$ cat src/rtl/syscall_unit_pkg.sv
// Shared state encodings and syscall codes for the syscall unit.
package syscall_unit_pkg;

    localparam int SYS_DATA_W = 32;
    localparam int SYS_CNT_W  = 16;
    localparam int SYS_ST_BIT = 2;

    localparam int SYS_V0_PRINT_DEC = 1;
    localparam int SYS_V0_HALT      = 10;
    localparam int SYS_V0_PRINT_HEX = 34;

    typedef enum logic [SYS_ST_BIT-1:0] {
        SYS_ST_IDLE = 2'd0,
        SYS_ST_SEND = 2'd1,
        SYS_ST_HALT = 2'd2
    } sys_state_e;

endpackage

$ cat src/rtl/syscall_unit_if.sv
// Valid/ready display handshake between the syscall unit and the console sink.
interface syscall_unit_if #(
    parameter int DATA_W = syscall_unit_pkg::SYS_DATA_W
);
    logic              disp_valid;
    logic [DATA_W-1:0] disp_data;
    logic              disp_hex;
    logic              disp_ready;

    modport master (output disp_valid, output disp_data, output disp_hex, input disp_ready);
    modport slave  (input disp_valid, input disp_data, input disp_hex, output disp_ready);
endinterface

$ cat src/rtl/syscall_unit.sv
// Services halt / print-dec / print-hex syscalls; stalls the front-end while busy.
module syscall_unit
    import syscall_unit_pkg::*;
#(
    parameter int                DATA_W       = SYS_DATA_W,
    parameter int                CNT_W        = SYS_CNT_W,
    parameter logic [DATA_W-1:0] V0_PRINT_DEC = DATA_W'(SYS_V0_PRINT_DEC),
    parameter logic [DATA_W-1:0] V0_HALT      = DATA_W'(SYS_V0_HALT),
    parameter logic [DATA_W-1:0] V0_PRINT_HEX = DATA_W'(SYS_V0_PRINT_HEX)
) (
    input  logic               clk,
    input  logic               rst_n,
    input  logic               syscall_en_i,
    input  logic               inst_valid_i,
    input  logic [DATA_W-1:0]  v0_data_i,
    input  logic [DATA_W-1:0]  a0_data_i,
    input  logic               resume_i,
    syscall_unit_if.master     disp,
    output logic               stall_o,
    output logic               halted_o,
    output logic [CNT_W-1:0]   sys_count_o
);

    sys_state_e        state_q, state_d;
    logic              disp_valid_q, disp_valid_d;
    logic [DATA_W-1:0] disp_data_q, disp_data_d;
    logic              disp_hex_q, disp_hex_d;
    logic              halted_q, halted_d;
    logic [CNT_W-1:0]  cnt_q, cnt_d;

    logic accept;
    logic is_print;

    assign accept   = syscall_en_i && inst_valid_i && (state_q == SYS_ST_IDLE);
    assign is_print = (v0_data_i == V0_PRINT_DEC) || (v0_data_i == V0_PRINT_HEX);

    always_ff @(posedge clk or negedge rst_n) begin
        if (!rst_n) begin
            state_q      <= SYS_ST_IDLE;
            disp_valid_q <= 1'b0;
            disp_data_q  <= '0;
            disp_hex_q   <= 1'b0;
            halted_q     <= 1'b0;
            cnt_q        <= '0;
        end else begin
            state_q      <= state_d;
            disp_valid_q <= disp_valid_d;
            disp_data_q  <= disp_data_d;
            disp_hex_q   <= disp_hex_d;
            halted_q     <= halted_d;
            cnt_q        <= cnt_d;
        end
    end

    always_comb begin
        state_d      = state_q;
        disp_valid_d = disp_valid_q;
        disp_data_d  = disp_data_q;
        disp_hex_d   = disp_hex_q;
        halted_d     = halted_q;
        cnt_d        = cnt_q;
        unique case (state_q)
            SYS_ST_IDLE: begin
                // Unknown v0 codes fall through as a NOP.
                if (accept && is_print) begin
                    disp_data_d  = a0_data_i;
                    disp_hex_d   = (v0_data_i == V0_PRINT_HEX);
                    disp_valid_d = 1'b1;
                    state_d      = SYS_ST_SEND;
                end else if (accept && (v0_data_i == V0_HALT)) begin
                    halted_d = 1'b1;
                    cnt_d    = cnt_q + CNT_W'(1);
                    state_d  = SYS_ST_HALT;
                end
            end
            SYS_ST_SEND: begin
                if (disp.disp_ready) begin
                    disp_valid_d = 1'b0;
                    cnt_d        = cnt_q + CNT_W'(1);
                    state_d      = SYS_ST_IDLE;
                end
            end
            SYS_ST_HALT: begin
                if (resume_i) begin
                    halted_d = 1'b0;
                    state_d  = SYS_ST_IDLE;
                end
            end
            default: state_d = SYS_ST_IDLE;
        endcase
    end

    // Stall comes from registered state only, never from syscall_en.
    always_comb begin
        stall_o         = (state_q != SYS_ST_IDLE);
        halted_o        = halted_q;
        sys_count_o     = cnt_q;
        disp.disp_valid = disp_valid_q;
        disp.disp_data  = disp_data_q;
        disp.disp_hex   = disp_hex_q;
    end

endmodule

$ cat src/flat_wrapper.sv
// flat-port wrapper written by rule: the top's interface ports become plain ports
module syscall_unit_flat import syscall_unit_pkg::*;
#(
    parameter int                DATA_W       = SYS_DATA_W,
    parameter int                CNT_W        = SYS_CNT_W,
    parameter logic [DATA_W-1:0] V0_PRINT_DEC = DATA_W'(SYS_V0_PRINT_DEC),
    parameter logic [DATA_W-1:0] V0_HALT      = DATA_W'(SYS_V0_HALT),
    parameter logic [DATA_W-1:0] V0_PRINT_HEX = DATA_W'(SYS_V0_PRINT_HEX)
)
  (clk, rst_n, syscall_en_i, inst_valid_i, v0_data_i, a0_data_i, resume_i, stall_o, halted_o, sys_count_o, disp_disp_valid, disp_disp_data, disp_disp_hex, disp_disp_ready);
  syscall_unit_if #(.DATA_W(DATA_W)) disp_i ();
  input  logic clk;
  input  logic rst_n;
  input  logic syscall_en_i;
  input  logic inst_valid_i;
  input  logic [DATA_W-1:0] v0_data_i;
  input  logic [DATA_W-1:0] a0_data_i;
  input  logic resume_i;
  output logic stall_o;
  output logic halted_o;
  output logic [CNT_W-1:0] sys_count_o;
  output wire logic [$bits(disp_i.disp_valid)-1:0] disp_disp_valid;
  output wire logic [$bits(disp_i.disp_data)-1:0] disp_disp_data;
  output wire logic [$bits(disp_i.disp_hex)-1:0] disp_disp_hex;
  input wire logic [$bits(disp_i.disp_ready)-1:0] disp_disp_ready;
  assign disp_disp_valid = disp_i.disp_valid;
  assign disp_disp_data = disp_i.disp_data;
  assign disp_disp_hex = disp_i.disp_hex;
  assign disp_i.disp_ready = disp_disp_ready;
  syscall_unit #(.DATA_W(DATA_W), .CNT_W(CNT_W), .V0_PRINT_DEC(V0_PRINT_DEC), .V0_HALT(V0_HALT), .V0_PRINT_HEX(V0_PRINT_HEX)) u_core (.clk(clk), .rst_n(rst_n), .syscall_en_i(syscall_en_i), .inst_valid_i(inst_valid_i), .v0_data_i(v0_data_i), .a0_data_i(a0_data_i), .resume_i(resume_i), .disp(disp_i), .stall_o(stall_o), .halted_o(halted_o), .sys_count_o(sys_count_o));
endmodule
$ cat config.mk
export PLATFORM = asap7
export DESIGN_NAME = syscall_unit_flat
export DESIGN_NICKNAME = d
export VERILOG_FILES = /design/src/rtl/syscall_unit_pkg.sv /design/src/rtl/syscall_unit_if.sv /design/src/rtl/syscall_unit.sv /design/src/flat_wrapper.sv
export SDC_FILE = /design/constraint.sdc
export NUM_CORES = 1
export LEC_CHECK = 0
export ABC_AREA = 1
export BUFFER_PORTS_ARGS = -buffer_cell BUFx2_ASAP7_75t_R
export CAP_MARGIN = 10
export CELL_PAD_IN_SITES_DETAIL_PLACEMENT = 1
export CELL_PAD_IN_SITES_GLOBAL_PLACEMENT = 1
export CORE_MARGIN = 0.75
export CORE_UTILIZATION = 35
export CORNER = BC
export CTS_BUF_LIST = BUFx8_ASAP7_75t_R
export CTS_CLUSTER_DIAMETER = 10
export DETAILED_ROUTE_END_ITERATION = 12
export GPL_TIMING_DRIVEN = 0
export PLACE_DENSITY = 0.73
export SYNTH_ARGS = -nofsm -noshare
export SYNTH_HDL_FRONTEND = slang
export SYNTH_SLANG_ARGS = --single-unit
export TNS_END_PERCENT = 5
$ cat constraint.sdc
# times in ps, capacitances in fF
create_clock -name clk -period 251 [get_ports clk]
set_input_delay 12.55 -clock clk [delete_from_list [all_inputs] [get_ports clk]]
set_output_delay 12.55 -clock clk [all_outputs]
set_load 10 [all_outputs]
$ cat asap7_excerpts/config.mk
# From asap7/config.mk (excerpt)
# The design's config.mk overrides what is set with ?=.
export DONT_USE_CELLS          = *x1p*_ASAP7* *xp*_ASAP7*
export DONT_USE_CELLS          += SDF* ICG*
export PLACE_DENSITY ?= 0.60
export MIN_ROUTING_LAYER       ?= M2
export MIN_CLK_ROUTING_LAYER   ?= M4
export MAX_ROUTING_LAYER       ?= M7
$ cat asap7_excerpts/tech.lef
# From asap7/lef/asap7_tech_1x_201209.lef (excerpt)
LAYER M2
  TYPE ROUTING ;
  DIRECTION HORIZONTAL ;
  WIDTH 0.018 ;
  PITCH 0.045 0.036 ;
END M2
LAYER M3
  TYPE ROUTING ;
  DIRECTION VERTICAL ;
  PITCH 0.036 ;
  WIDTH 0.018 ;
END M3
LAYER M4
  TYPE ROUTING ;
  DIRECTION HORIZONTAL ;
  PITCH 0.048 ;
  WIDTH 0.024 ;
END M4
LAYER M5
  TYPE ROUTING ;
  DIRECTION VERTICAL ;
  PITCH 0.048 ;
  WIDTH 0.024 ;
END M5
LAYER M6
  TYPE ROUTING ;
  DIRECTION HORIZONTAL ;
  PITCH 0.064 ;
  WIDTH 0.032 ;
END M6
LAYER M7
  TYPE ROUTING ;
  DIRECTION VERTICAL ;
  PITCH 0.064 ;
  WIDTH 0.032 ;
  TYPE ROUTING ;
  DIRECTION VERTICAL ;
END M7
# From asap7/lef/asap7sc7p5t_28_R_1x_220121a.lef (excerpt)
SITE asap7sc7p5t
  CLASS CORE ;
  SIZE 0.054 BY 0.270 ;
END asap7sc7p5t
$ cat asap7_excerpts/setRC.tcl
# From asap7/setRC.tcl (excerpt)
# kohm/um and fF/um, for estimates until the routed wires are extracted.
set_layer_rc -layer M2 -resistance 4.62311E-02 -capacitance 1.84542E-01
set_layer_rc -layer M3 -resistance 3.63251E-02 -capacitance 1.53955E-01
set_layer_rc -layer M4 -resistance 2.03083E-02 -capacitance 1.89434E-01
set_layer_rc -layer M5 -resistance 1.93005E-02 -capacitance 1.71593E-01
set_layer_rc -layer M6 -resistance 1.18619E-02 -capacitance 1.76146E-01
set_layer_rc -layer M7 -resistance 1.25311E-02 -capacitance 1.47030E-01
set_wire_rc -signal -resistance 3.23151E-02 -capacitance 1.73323E-01
set_wire_rc -clock -resistance 5.13971E-02 -capacitance 1.44549E-01
$ cat asap7_excerpts/cells.lib
/* Excerpt of the cell library that the flow read, with its values unchanged. Cells: for some kinds
   of gate, the type with the most instances after synthesis of the first run. Some cells of the
   worst setup path after layout of the first run are included. Some of that path's arcs have their
   delay table, with only the index points near the path's slews and loads. All files have the units
   and conditions of the first. Everything else is left out. */
/* asap7/lib/NLDM/asap7sc7p5t_INVBUF_RVT_FF_nldm_220122.lib.gz */
library (asap7sc7p5t_INVBUF_RVT_FF_nldm_211120) {
  delay_model : table_lookup;
  capacitive_load_unit (1,ff);
  leakage_power_unit : "1pW";
  time_unit : "1ps";
  voltage_unit : "1V";
  nom_temperature : 0;
  nom_voltage : 0.77;
  operating_conditions (PVT_0P77V_0C) {
    process : 1;
    temperature : 0;
    voltage : 0.77;
  }
  lu_table_template (delay_template_7x7_x1) {
    variable_1 : input_net_transition;
    variable_2 : total_output_net_capacitance;
  }
  cell (INVx1_ASAP7_75t_R) {
    area : 0.04374;
    leakage_power () {
      value : 32.6162;
    }
    pin (Y) {
      direction : output;
      function : "!A";
    }
    pin (A) {
      direction : input;
      capacitance : 0.683716;
      rise_capacitance : 0.683678;
      fall_capacitance : 0.683716;
    }
  }
  cell (INVx2_ASAP7_75t_R) {
    area : 0.05832;
    pin (Y) {
      direction : output;
      function : "!A";
      timing () {
        related_pin : "A";
        timing_sense : negative_unate;
        timing_type : combinational;
        cell_rise (delay_template_7x7_x1) {
          index_1 ("10, 20, 40");
          index_2 ("1.44, 2.88");
          values ( \
            "6.27745, 8.52927", \
            "8.25895, 11.2629", \
            "10.978, 14.9511" \
          );
        }
      }
    }
    pin (A) {
      direction : input;
      capacitance : 1.32045;
      rise_capacitance : 1.31949;
      fall_capacitance : 1.32045;
    }
  }
}
/* asap7/lib/NLDM/asap7sc7p5t_SIMPLE_RVT_FF_nldm_211120.lib.gz */
library (asap7sc7p5t_SIMPLE_RVT_FF_nldm_250407) {
  lu_table_template (delay_template_7x7) {
    variable_1 : input_net_transition;
    variable_2 : total_output_net_capacitance;
  }
  cell (NAND2x1_ASAP7_75t_R) {
    area : 0.08748;
    cell_leakage_power : 73.0228;
    leakage_power () {
      value : 73.0228;
    }
    pin (Y) {
      direction : output;
      function : "(!A) + (!B)";
    }
    pin (A) {
      direction : input;
      capacitance : 1.07898;
      rise_capacitance : 1.07898;
      fall_capacitance : 1.04531;
    }
    pin (B) {
      direction : input;
      capacitance : 1.08055;
      rise_capacitance : 1.07894;
      fall_capacitance : 1.08055;
    }
  }
  cell (NAND2x2_ASAP7_75t_R) {
    area : 0.1458;
    pin (Y) {
      direction : output;
      function : "(!A) + (!B)";
      timing () {
        related_pin : "B";
        timing_sense : negative_unate;
        timing_type : combinational;
        cell_rise (delay_template_7x7) {
          index_1 ("10, 20, 40");
          index_2 ("1.44, 2.88, 5.76");
          values ( \
            "7.92297, 10.0419, 14.0515", \
            "10.1703, 12.9648, 17.418", \
            "13.4707, 17.103, 22.9483" \
          );
        }
      }
    }
    pin (A) {
      direction : input;
      capacitance : 2.09909;
      rise_capacitance : 2.09909;
      fall_capacitance : 2.03619;
    }
    pin (B) {
      direction : input;
      capacitance : 2.22176;
      rise_capacitance : 2.21795;
      fall_capacitance : 2.22176;
    }
  }
  cell (NOR2x2_ASAP7_75t_R) {
    area : 0.1458;
    pin (Y) {
      direction : output;
      function : "(!A * !B)";
      timing () {
        related_pin : "A";
        timing_sense : negative_unate;
        timing_type : combinational;
        cell_fall (delay_template_7x7) {
          index_1 ("5, 10, 20");
          index_2 ("1.44, 2.88, 5.76");
          values ( \
            "6.93264, 8.73211, 12.1946", \
            "8.44666, 10.2645, 13.7471", \
            "10.7156, 13.02, 16.8879" \
          );
        }
      }
    }
    pin (A) {
      direction : input;
      capacitance : 2.10831;
      rise_capacitance : 2.03878;
      fall_capacitance : 2.10831;
    }
    pin (B) {
      direction : input;
      capacitance : 2.22658;
      rise_capacitance : 2.22658;
      fall_capacitance : 2.22236;
    }
  }
}
/* asap7/lib/NLDM/asap7sc7p5t_SEQ_RVT_FF_nldm_220123.lib */
library (asap7sc7p5t_SEQ_RVT_FF_nldm_220123) {
  lu_table_template (delay_template_7x7) {
    variable_1 : input_net_transition;
    variable_2 : total_output_net_capacitance;
  }
  cell (DFFASRHQNx1_ASAP7_75t_R) {
    area : 0.37908;
    leakage_power () {
      value : 190.671;
    }
    pin (QN) {
      direction : output;
      function : "IQN";
      timing () {
        related_pin : "CLK";
        timing_sense : non_unate;
        timing_type : rising_edge;
        cell_fall (delay_template_7x7) {
          index_1 ("5, 10, 20, 40");
          index_2 ("2.88, 5.76, 11.52");
          values ( \
            "46.7566, 56.3899, 71.9257", \
            "48.2945, 57.9249, 73.4601", \
            "51.0991, 60.73, 76.2625", \
            "55.2367, 64.8754, 80.4174" \
          );
        }
      }
    }
    pin (CLK) {
      direction : input;
      capacitance : 0.503152;
      rise_capacitance : 0.503152;
      fall_capacitance : 0.502958;
    }
    pin (D) {
      direction : input;
      capacitance : 0.623429;
      rise_capacitance : 0.623429;
      fall_capacitance : 0.620511;
    }
    pin (RESETN) {
      direction : input;
      capacitance : 0.802909;
      rise_capacitance : 0.802909;
      fall_capacitance : 0.800303;
    }
    pin (SETN) {
      direction : input;
      capacitance : 1.16446;
      rise_capacitance : 1.16211;
      fall_capacitance : 1.16446;
    }
    ff (IQN,IQNN) {
      clear : "!SETN";
      clocked_on : "CLK";
      next_state : "!D";
      preset : "!RESETN";
    }
  }
}
# ---- Yosys cells after proc, flatten, opt, wreduce, memory -nomap -nowiden
# Index checks and enable logic that the tools add are counted.
# Widths: inputs -> output; s select.
dict set report word_totals {
  out_inout_bits 52
  input_bits 70
  reg_bits 53
}
dict set report classes {
  n_reduce_logical 14
  n_eq_ne 11
  muxes 16
  add_sub_neg 1
}
# operator n
set op_table {}
lappend op_table {{$mux 16} 3}
lappend op_table {{$eq 32x1->1 const B} 1}
lappend op_table {{$eq 32x4->1 const B} 1}
lappend op_table {{$eq 32x6->1 const B} 1}
lappend op_table {{$pmux 16 s2} 1}
lappend op_table {{$add 16x1->16 const B} 1}
lappend op_table {{$ne 2x2->1 const B} 5}
lappend op_table {{$mux 2} 4}
lappend op_table {{$reduce_and 4->1} 2}
lappend op_table {{$pmux 2 s3} 1}
lappend op_table {{$reduce_and 3->1} 2}
lappend op_table {{$reduce_bool 2->1} 3}
lappend op_table {{$mux 1} 5}
lappend op_table {{$logic_and 1x1->1} 4}
lappend op_table {{$pmux 1 s2} 2}
lappend op_table {{$ne 3x3->1 const B} 1}
lappend op_table {{$eq 2x1->1 const B} 1}
lappend op_table {{$eq 2x2->1 const B} 1}
lappend op_table {{$logic_not 2->1} 1}
lappend op_table {{$reduce_and 2->1} 1}
lappend op_table {{$logic_or 1x1->1} 1}

# ---- Depth between registers and ports, before layout
# Gate-level depths: netlist of the first run.
dict set report depth {
  ltp_word 6
  mapped_depth 11
  ltp_nobuf 9
}

# ---- Worst setup path after synthesis of the first run
# OpenSTA, ideal clock, no wires.
dict set report synth_timing {
  path_type {register to register}
  startpoint {register u_core.cnt_q[4] (netlist: u_core.sys_count_o[4])}
  endpoint {register u_core.cnt_q[12] (netlist: u_core.sys_count_o[12])}
  stages_incl_launch_ff 8
  path_slack_ps 38.4
  period_less_slack_ps 212.6
  setup_ps 15.0
  arrival_time_ps 197.6
  path_buffers 0
  cell_sequence {DFFASRHQNx1 -> INVx1 -> NAND3x1 -> NOR2x1 -> NAND2x1 -> XOR2x2 -> NAND2x2 -> NAND2x2}
}
dict set report synth_between {
  elab_chain_cells 4
  word_cells_on_any_way 5
  classes_between {1 x add/sub; 4 x mux}
}
# item line_no
set synth_rtl {}
lappend synth_rtl {{start: declaration} syscall_unit.sv:29} ;# logic [CNT_W-1:0] cnt_q, cnt_d;
lappend synth_rtl {{start signal: assignment} syscall_unit.sv:51} ;# cnt_q <= cnt_d;
lappend synth_rtl {{$add 16x1->16 *} {syscall_unit.sv:72, syscall_unit.sv:79}}
lappend synth_rtl {{$mux 16} syscall_unit.sv:70} ;# end else if (accept && (v0_data_i == V0_HALT)) begin
lappend synth_rtl {{$mux 16} syscall_unit.sv:65} ;# if (accept && is_print) begin
lappend synth_rtl {{$pmux 16 s2 *} syscall_unit.sv:62} ;# unique case (state_q)
# Mark *: on every way between the ends. The rest lies on a longest branch, timed or not. The select of a mux whose other input is x is not followed.
# A chain may end at the register's enable or synchronous reset.

# ---- Worst setup path in the final report of the first run
dict set report layout_timing {
  startpoint {register u_core.state_q[1]}
  endpoint {register u_core.disp_data_q[25] (netlist: u_core.disp.disp_data[25])}
}
dict set report layout_between {
  elab_chain_cells 4
}
# item line_no
set layout_rtl {}
lappend layout_rtl {{start: declaration} syscall_unit.sv:24} ;# sys_state_e state_q, state_d;
lappend layout_rtl {{start signal: assignment} syscall_unit.sv:46} ;# state_q <= state_d;
lappend layout_rtl {{$logic_not 2->1 *} {syscall_unit.sv:34, syscall_unit.sv:62}}
lappend layout_rtl {{$logic_and 1x1->1} syscall_unit.sv:34} ;# assign accept = syscall_en_i && inst_valid_i && (state_q == SYS_ST_IDLE);
lappend layout_rtl {{$logic_and 1x1->1} syscall_unit.sv:65}
lappend layout_rtl {{$reduce_and 2->1 (no line) *} --}
lappend layout_rtl {{end signal: assignment} syscall_unit.sv:48} ;# disp_data_q <= disp_data_d;
lappend layout_rtl {{end: declaration} syscall_unit.sv:26} ;# logic [DATA_W-1:0] disp_data_q, disp_data_d;
# Mark *: on every way between the ends. The rest lies on a longest branch, timed or not.

# ---- Cells and area after synthesis of the first run, for the excerpt's cell types
# cell n total_area_um2
set synth_cells_by_type {}
lappend synth_cells_by_type {INVx1 61 2.668}
lappend synth_cells_by_type {DFFASRHQNx1 53 20.091}
lappend synth_cells_by_type {NAND2x1 49 4.287}
lappend synth_cells_by_type {NAND2x2 42 6.124}
lappend synth_cells_by_type {NOR2x2 9 1.312}
lappend synth_cells_by_type {INVx2 2 0.117}
lappend synth_cells_by_type {{types not in the excerpt (18)} 115 13.749}
lappend synth_cells_by_type {total 331 48.347}

# ---- Worst setup path after layout of the first run, arc by arc
# Extracted parasitics: loads include the wires, and delays are computed at the effective capacitance, not at the whole load.
dict set report layout_launch {
  path_type {register to register}
  launch_clk_at_ps 37.9
}
# cell pins edges input_wire_delay_ps in_slew_ps output_load_fF cell_delay_ps t_out_ps
set layout_arcs {}
lappend layout_arcs {DFFASRHQNx1 {CLK to QN} {rise to fall} 0.0 14.8 3.41 51.2 89.1}
lappend layout_arcs {AND2x4 {A to Y} {fall to fall} 0.6 30.5 5.58 23.7 113.4}
lappend layout_arcs {NAND2x2 {B to Y} {fall to rise} 1.0 11.8 2.27 9.6 123.9}
lappend layout_arcs {NOR2x2 {B to Y} {rise to fall} 0.2 12.7 3.05 9.9 134.0}
lappend layout_arcs {INVx2 {A to Y} {fall to rise} 0.4 14.3 2.10 8.2 142.6}
lappend layout_arcs {NOR2x2 {A to Y} {rise to fall} 0.2 10.2 4.22 11.8 154.5}
lappend layout_arcs {NAND2x1 {A to Y} {fall to rise} 0.4 16.0 2.65 16.7 171.6}
lappend layout_arcs {NAND2x2 {A to Y} {rise to fall} 0.2 22.1 3.40 10.2 182.0}
lappend layout_arcs {BUFx12f {A to Y} {fall to fall} 0.2 14.2 15.29 16.5 198.7}
lappend layout_arcs {BUFx4f {A to Y} {fall to fall} 3.2 15.8 12.17 21.3 223.3}
lappend layout_arcs {OAI21x1 {A2 to Y} {fall to rise} 1.6 20.9 1.19 12.1 237.0}
dict set report layout_path_end {
  arrival_time_ps 237.2
  required_time_ps 274.0
  path_slack_ps 36.8
}

==> results.py, run 1 <==
metrics = {
    "synthesis": {
        "syn_inst": 331,
        "async_flop_share_pct": 100,
        "synth_area_um2": 48.3,
        "syn_avg_cell_area_um2": 0.146,
        "synth_comb_area_leader": "simple AND/OR/NAND/NOR gates",
        "ys_ff_latch": 53,
        "ys.warnings.count": 1,
        "synth_top_area_share_pct": 41.6,
        "synth_commonest_cells": "INVx1 (61), DFFASRHQNx1 (53), NAND2x1 (49)",
        "yosys.area_share.simple_pct": 33.9,
        "seq_area_frac_synth_pct": 41.6,
        "synth_adder_area_share_pct": 0,
        "synth_area_leaders": "DFFASRHQNx1 (42%), NAND2x2 (13%), OAI21x1 (9.4%)",
        "ys_types": 24,
        "yosysMostFrequentCell": "INVx1",
        "synth_xor_area_share_pct": 5.31,
        "synthFlopType": "DFFASRHQNx1",
        "synth_compound_area_share_pct": 10.3,
        "yosysTopAreaCell": "DFFASRHQNx1",
    },
    "critical_path": {
        "criticalPathCategory": "flop to flop",
        "arrival_ps": 237,
        "r2r_cells": 10,
        "crit_required_ps": 274,
        "r2r-end": "u_core.disp.disp_data[25]$_DFFE_PN0P_",
        "cp_max_fo": 10,
        "r2r_slack_ps": 37,
        "start_kind": "flop",
        "endpoint_kind": "flop",
        "worst_r2r_startpoint": "u_core.state_q[1]$_DFFE_PN0P_",
    },
    "timing": {
        "max_slew.worst_pin.slew_ps": 179,
        "maxSlewViolCount": 0,
        "min_period_ps": 214,
        "setup_viol": 0,
        "tns_ps": 0,
        "fin_ws_ps": 36.8,
        "clock_skew_ps": 2.62,
        "fin_crit_sh_pct": 85.3,
        "maxSlewHeadroom_pct": 44.0,
        "fmax_mhz": 4670,
        "rsz0062_at_grt": "false",
        "hold_violations": 0,
    },
    "route": {
        "wl_per_cell_um": 1.56,
        "first_pass_iters": 4,
        "antenna_left": 0,
        "via_per_inst": 5.36,
        "routed_wl_um": 1030,
        "vias": 3546,
        "remaining_drc_errors": 0,
        "wl_m4_um": 85,
        "m2_length_um": 385,
        "m3WireLength_um": 526,
        "first_iter_violations": 43,
    },
    "global_route": {
        "track_usage_pct": 7.52,
        "grt_overflow": 0,
        "grt_pass1_vias": 3826,
        "grt_pass1_wl_um": 1740,
        "grt_max_degree": 54,
    },
    "outcome": {
        "status": "complete, no violations",
    },
    "power": {
        "p_total_mw": 0.610,
        "power_density_mw_per_mm2": 8990,
        "leakagePower_nw": 43.3,
        "peakVddDrop_uv": 3600,
    },
    "worst_hold_path": {
        "min_from": "a0_data_i[6]",
        "hold_path.class": "input port to flop",
        "min_path_cells": 4,
        "hold_end": "u_core.disp.disp_data[6]$_DFFE_PN0P_",
    },
    "place": {
        "place_inst": 590,
        "hpwl_um": 770,
        "place.gp.congestion": 0.528,
        "place_ws_ps": 39.6,
        "portBuffers": 121,
        "post_dp_cell_area_um2": 62.0,
    },
    "cts": {
        "cts.sinks": 53,
        "root_buffer": "BUFx8",
        "cts_tree": "built",
        "path_clk_slew_ps": 15,
        "cts-resized-gates": 0,
        "clk_latency_ps": 38,
        "clockBufferDepth": 2,
        "htree_levels": 2,
        "cts_inserted_buffers": 5,
    },
    "layout": {
        "syn_to_final_growth_pct": 40.3,
        "finalNonFillerCells": 661,
        "antennaDiodeCount": 0,
        "layout-drive-gt1-share_pct": 48.0,
        "final_nets": 644,
        "final_cell_area_um2": 67.8,
    },
    "floorplanning": {
        "die_area_um2": 176,
        "start_util_pct": 35.5,
        "rows": 43,
        "ios": 122,
        "fp.coreArea_um2": 136,
        "die_height_um": 13.3,
        "die_w_um": 13.3,
    },
    "run": {
        "maxCapViolCount": 0,
    },
}
-- per-stage QoR --
step / utilization (%) / hold WS, ps
6_report: 49.9 / 1.06
5_1_grt: 49.9 / 0.997
4_1_cts: 49.9 / 0.139
3_5_place_dp: 45.5 / 28.1
3_3_place_gp: 45.5 / 27.9
2_1_floorplan: - / -4.35
-- cell usage in the layout (no fill, tap or decap), drive strengths merged, types with 6 or more instances in the layout --
cell type  count
AND3           8
XOR2          16
BUF          200
TIEHI         53
INV           64
NAND2         91
AND2           6
NOR2          28
DFFASRHQN     53
OAI21         39
NAND3          6
-- worst max-delay path, stage by stage, from the launching register on --
cell	delay, ps
DFFASRHQNx1	51
AND2x4	24
NAND2x2	10
NOR2x2	10
INVx2	8
NOR2x2	12
NAND2x1	17
NAND2x2	10
BUFx12f	17
BUFx4f	21
OAI21x1	12
-- flip-flops by register name, summed over array words and instances, names as in the netlist --
register,count
u_core.disp.disp_data,32
u_core.disp.disp_valid,1
u_core.disp.disp_hex,1
u_core.halted_o,1
u_core.sys_count_o,16
u_core.state_q,2
-- what timing repair did --
action / CTS / global route
hold endpoints to repair: 34 / 0
setup buffers: 0 / 0
hold buffers: 63 / 0
-- per-layer routing --
layer	vias to the layer above	track usage, %	share of wire [%]
M1	1421	-	-
M2	1887	15.1	37
M3	186	16.2	51
M4	52	3.01	8.2
M5	0	2.30	3.3
M6	0	0	0
M7	-	0	0
-- cells by family after synthesis --
logic type / after synthesis
AO/OA/AOI/OAI: 43
XOR/XNOR: 16
buffers and inverters: 72
AND/OR/NAND/NOR: 146
flip-flops: 53
other: 1
-- layout make-up --
class / count / area, um2
multi-input cells: 205 / 23.9
clock buffers: 7 / 1.22
well taps: 86 / 2.51
clock inverters: 1 / 0.0583
fillers: 980 / 68.2
flip-flops and latches: 53 / 20.1
repair buffers: 184 / 13.4
inverters: 63 / 2.78
tie cells: 53 / 2.32
plain buffers: 9 / 1.52
-- worst max-delay path by stage --
stage,slack [ps],startpoint,depth (start not counted),to
after floorplan,38,u_core.sys_count_o[4]$_DFFE_PN0P_,7,u_core.sys_count_o[12]$_DFFE_PN0P_
after global placement,44,u_core.state_q[1]$_DFFE_PN0P_,10,u_core.disp.disp_data[23]$_DFFE_PN0P_
after detailed placement,40,u_core.state_q[1]$_DFFE_PN0P_,9,u_core.sys_count_o[1]$_DFFE_PN0P_
after CTS,37,u_core.state_q[1]$_DFFE_PN0P_,9,u_core.sys_count_o[1]$_DFFE_PN0P_
after global routing,28,u_core.state_q[0]$_DFFE_PN0P_,10,u_core.disp.disp_data[27]$_DFFE_PN0P_
final,37,u_core.state_q[1]$_DFFE_PN0P_,10,u_core.disp.disp_data[25]$_DFFE_PN0P_
-- report_power, final --
group / leakage (nW) / internal [mW] / switching, mW / total [mW]
Sequential: 6.33 / 0.247 / 0.00541 / 0.252
Combinational: 35.8 / 0.0569 / 0.0704 / 0.127
Clock: 1.10 / 0.128 / 0.102 / 0.230
Total: 43.3 / 0.431 / 0.178 / 0.610
Power figures use the tool's default switching activity.
==> inputs of run 2 (changes only) <==
Clock period 251 ps to 265 ps, I/O delays scaled along.
==> results.py, run 2 (synthesis gave the netlist of run 1 again) <==
metrics = {
    "power": {
        "peakVddDrop_uv": 3360,
        "leakagePower_nw": 43.0,
        "power_density_mw_per_mm2": 8550,
        "p_total_mw": 0.576,
    },
    "cts": {
        "cts-resized-gates": 0,
        "cts.sinks": 53,
        "cts_inserted_buffers": 5,
        "cts_tree": "built",
        "root_buffer": "BUFx8",
        "path_clk_slew_ps": 15,
        "htree_levels": 2,
        "clk_latency_ps": 38,
        "clockBufferDepth": 2,
    },
    "global_route": {
        "grt_overflow": 0,
        "grt_pass1_vias": 3777,
        "grt_max_degree": 54,
        "grt_pass1_wl_um": 1720,
        "track_usage_pct": 7.40,
    },
    "critical_path": {
        "crit_cells": 10,
        "cp_max_fo": 10,
        "endpoint_kind": "flop",
        "cpPeakStageDelay_ps": 51,
        "cp_cell_sequence": "AND2x4, NAND2x2, NOR2x2, INVx2, NOR2x2, NAND2x1, NAND2x2, BUFx12f, BUFx4f, OAI21x1",
        "start_kind": "flop",
        "criticalPathCategory": "flop to flop",
        "cpLargestDelayFamily": "simple AND/OR/NAND/NOR gates",
        "worst_r2r_startpoint": "u_core.state_q[1]$_DFFE_PN0P_",
        "r2r-end": "u_core.disp.disp_data[25]$_DFFE_PN0P_",
        "crit_slowest_cell": "DFFASRHQNx1",
        "r2r_slack_ps": 52,
        "crit_required_ps": 288,
        "arrival_ps": 236,
        "critPathCapture": "u_core.disp.disp_data[25]$_DFFE_PN0P_",
        "path_buf_inv": 3,
        "crit_path_start": "u_core.state_q[1]$_DFFE_PN0P_",
        "r2r_cells": 10,
    },
    "timing": {
        "maxSlewViolCount": 0,
        "fin_crit_sh_pct": 80.4,
        "fmax_mhz": 4690,
        "timing.hold.ws_ps": -0.123,
        "maxSlewHeadroom_pct": 42.1,
        "rsz0062_at_grt": "false",
        "min_period_ps": 213,
        "clock_skew_ps": 2.50,
        "max_slew.worst_pin.slew_ps": 185,
        "setup_viol": 0,
        "hold_violations": 1,
        "tns_ps": 0,
    },
    "floorplanning": {
        "fp.coreArea_um2": 136,
        "die_w_um": 13.3,
        "die_height_um": 13.3,
        "ios": 122,
        "rows": 43,
        "start_util_pct": 35.5,
        "die_area_um2": 176,
    },
    "route": {
        "vias": 3499,
        "routed_wl_um": 1020,
        "first_iter_violations": 46,
        "wl_per_cell_um": 1.55,
        "antenna_left": 0,
        "via_per_inst": 5.35,
        "first_pass_iters": 4,
        "remaining_drc_errors": 0,
    },
    "place": {
        "place_inst": 590,
        "place.gp.congestion": 0.528,
        "portBuffers": 121,
        "hpwl_um": 770,
    },
    "layout": {
        "antennaDiodeCount": 0,
        "utilization_pct": 49.5,
        "largest_reg_flops": 32,
        "finalNonFillerCells": 654,
        "layout-drive-gt1-share_pct": 47.4,
        "final_nets": 637,
        "syn_to_final_growth_pct": 39.2,
        "final_cell_mix": "BUFx2 (177), INVx1 (61), DFFASRHQNx1 (53), TIEHIx1 (53), NAND2x1 (49)",
        "final_common_cell": "BUFx2",
    },
    "outcome": {
        "status": "finished with violations",
        "violations": "negative hold slack",
    },
    "run": {
        "maxCapViolCount": 0,
    },
    "worst_hold_path": {
        "hold_path.class": "input port to flop",
        "min_path_cells": 4,
    },
}
run 2: where the power goes:
part | total, mW | leakage (nW) | switching, mW | internal (mW)
Sequential | 0.239 | 6.33 | 0.00515 | 0.234
Clock | 0.218 | 1.10 | 0.0975 | 0.121
Combinational | 0.118 | 35.5 | 0.0661 | 0.0522
run 2: through the flow:
stage / cell area, um2 / setup WS [ps]
after floorplan: 50.6 / 52.4
after global placement: 62.0 / 57.6
after detailed placement: 62.0 / 53.6
after CTS: 67.2 / 50.5
after global routing: 67.3 / 42.4
final: 67.3 / 51.8
run 2: worst min-delay path: stages:
cell	delay (ps)
BUFx2	10
BUFx2	12
NAND2x1	9
OAI21x1	6
run 2: timing repair:
item,in CTS,in global routing
hold buffers,54,2
setup buffers,0,0
endpoints found under the hold margin,34,2
run 2: worst min path at each step:
stage                        from                                     to  slack (ps)
floorplan                   rst_n   u_core.disp.disp_data[0]$_DFFE_PN0P_          -4
global placement    a0_data_i[29]  u_core.disp.disp_data[29]$_DFFE_PN0P_          29
detailed placement  a0_data_i[18]  u_core.disp.disp_data[18]$_DFFE_PN0P_          29
CTS                 a0_data_i[29]  u_core.disp.disp_data[29]$_DFFE_PN0P_        0.03
global route         a0_data_i[4]   u_core.disp.disp_data[4]$_DFFE_PN0P_         0.3
finish               a0_data_i[4]   u_core.disp.disp_data[4]$_DFFE_PN0P_        -0.1
run 2: cell type report:
class,count,area (um2)
tie cells,53,2.32
clock inverters,1,0.0583
multi-input cells,205,23.9
flip-flops and latches,53,20.1
plain buffers,9,1.52
inverters,63,2.78
fillers,982,68.7
clock buffers,7,1.22
well taps,86,2.51
repair buffers,177,12.9
run 2: per-layer routing:
layer	track usage, %	vias up	wire (um)
M4	3.03	52	86
M6	0	0	0
M3	15.8	176	518
M2	15.0	1864	377
M1	-	1407	-
M7	0	-	0
M5	2.32	0	34
==> inputs of run 3 (changes only) <==
Clock period 265 ps to 210 ps, I/O delays scaled along.
==> results.py, run 3 (synthesis gave the netlist of run 1 again) <==
metrics = {
    "timing": {
        "max_slew.worst_pin.slew_ps": 181,
        "min_period_ps": 209,
        "fin_ws_ps": 1.19,
        "maxSlewHeadroom_pct": 43.6,
        "setup_viol": 0,
        "fin_crit_sh_pct": 99.4,
        "hold_violations": 0,
        "fmax_mhz": 4790,
        "rsz0062_at_grt": "true",
        "clock_skew_ps": 2.41,
        "maxSlewViolCount": 0,
        "timing.hold.ws_ps": 2.01,
    },
    "cts": {
        "path_clk_slew_ps": 14,
        "cts.sinks": 53,
        "root_buffer": "BUFx8",
        "cts_tree": "built",
        "htree_levels": 2,
        "clk_latency_ps": 38,
        "cts_inserted_buffers": 5,
        "clockBufferDepth": 2,
    },
    "layout": {
        "final_cell_mix": "BUFx2 (187), INVx1 (61), DFFASRHQNx1 (53), TIEHIx1 (53), NAND2x1 (47)",
        "syn_to_final_growth_pct": 45.1,
        "final_cell_area_um2": 70.1,
        "utilization_pct": 51.5,
        "final_common_cell": "BUFx2",
        "layout-drive-gt1-share_pct": 49.7,
        "final_nets": 658,
        "largest_reg_flops": 32,
        "nFillCells": 996,
        "antennaDiodeCount": 0,
    },
    "critical_path": {
        "cp_max_fo": 13,
        "cpPeakStageDelay_ps": 51,
        "endpoint_kind": "flop",
        "criticalPathCategory": "flop to flop",
        "cpLargestDelayFamily": "simple AND/OR/NAND/NOR gates",
        "path_buf_inv": 3,
        "cp_cell_sequence": "AND2x4, NAND2x2, NOR2x2, INVx2, NOR2x2, NAND2x2, NAND2x2, BUFx12f, BUFx4f, OAI21x1",
        "arrival_ps": 232,
        "start_kind": "flop",
        "crit_slowest_cell": "DFFASRHQNx1",
        "cpMostUsedCell": "NAND2x2",
        "crit_required_ps": 233,
        "r2r_slack_ps": 1,
    },
    "place": {
        "hpwl_um": 779,
        "portBuffers": 121,
        "post_dp_cell_area_um2": 62.0,
        "place.gp.congestion": 0.538,
        "place_ws_ps": 0.704,
    },
    "floorplanning": {
        "die_w_um": 13.3,
        "die_height_um": 13.3,
        "die_area_um2": 176,
        "ios": 122,
        "rows": 43,
        "fp.coreArea_um2": 136,
        "start_util_pct": 35.5,
    },
    "power": {
        "peakVddDrop_uv": 4060,
        "leakagePower_nw": 46.6,
        "power_density_mw_per_mm2": 10400,
    },
    "route": {
        "first_iter_violations": 37,
        "m2_length_um": 393,
        "antenna_left": 0,
        "highest_layer": "M5",
        "via_per_inst": 5.26,
        "m3WireLength_um": 540,
        "wl_per_cell_um": 1.55,
        "wl_m4_um": 76,
        "routed_wl_um": 1050,
        "remaining_drc_errors": 0,
        "vias": 3548,
        "first_pass_iters": 3,
    },
    "outcome": {
        "status": "complete, no violations",
    },
    "global_route": {
        "track_usage_pct": 7.38,
        "grt_overflow": 0,
        "grt_pass1_vias": 3824,
        "grt_max_degree": 54,
        "grt_pass1_wl_um": 1710,
    },
    "worst_hold_path": {
        "hold_path.class": "input port to flop",
    },
    "run": {
        "maxCapViolCount": 0,
    },
}
==> run 3: worst min-delay path, stage by stage <==
cell,delay [ps]
BUFx2,10
BUFx2,12
OR3x1,13
NAND2x1,6
==> run 3: final timing paths <==
check / start / end / cells past startpoint
min reg2reg: u_core.disp.disp_data[18]$_DFFE_PN0P_ / u_core.disp.disp_data[18]$_DFFE_PN0P_ / 1
min: disp_disp_ready / u_core.state_q[0]$_DFFE_PN0P_ / 4
max: u_core.state_q[0]$_DFFE_PN0P_ / u_core.disp.disp_data[11]$_DFFE_PN0P_ / 10
min in group asynchronous: rst_n / u_core.sys_count_o[3]$_DFFE_PN0P_ / 1
max reg2reg: u_core.state_q[0]$_DFFE_PN0P_ / u_core.disp.disp_data[11]$_DFFE_PN0P_ / 10
max in group asynchronous: rst_n / u_core.disp.disp_data[7]$_DFFE_PN0P_ / 1
==> run 3: final cells by class <==
type | instances | area (um2) | area share (%)
Multi-Input combinational cell | 205 | 24.2 | 34.4
Buffer | 9 | 1.95 | 2.79
Inverter | 63 | 2.78 | 3.97
Sequential cell | 53 | 20.1 | 28.6
Tap cell | 86 | 2.51 | 3.58
Tie cell | 53 | 2.32 | 3.31
Clock inverter | 1 | 0.0583 | 0.0832
Timing Repair Buffer | 198 | 15.0 | 21.4
Clock buffer | 7 | 1.22 | 1.75
==> run 3: what timing repair did <==
action                                  CTS  global route
endpoints found under the setup margin   19            43
pin swaps                                 1             5
endpoints found under the hold margin    34             0
resized for setup                         1            19
hold buffers                             66             0
cloned                                    0             4
setup buffers                             0             7
==> run 3: metal layers <==
layer  track usage (%)  up-vias
M5                2.13        0
M1                   -     1448
M6                   0        0
M2                14.7     1883
M3                16.1      164
M7                   0        -
M4                2.89       53
==> run 3: where the power goes <==
part | switching (mW) | total, mW | internal (mW)
sequential | 0.00653 | 0.302 | 0.295
clock | 0.122 | 0.274 | 0.152
combinational | 0.0851 | 0.154 | 0.0690
total | 0.213 | 0.730 | 0.517
==> run 3: per-stage QoR <==
stage,setup TNS [ps],power (mW),std cells
floorplan,0,0.380,383
global placement,0,0.434,590
detailed placement,0,0.436,590
CTS,-7.22,0.736,664
global route,-25.6,0.755,675
finish,0,0.730,675
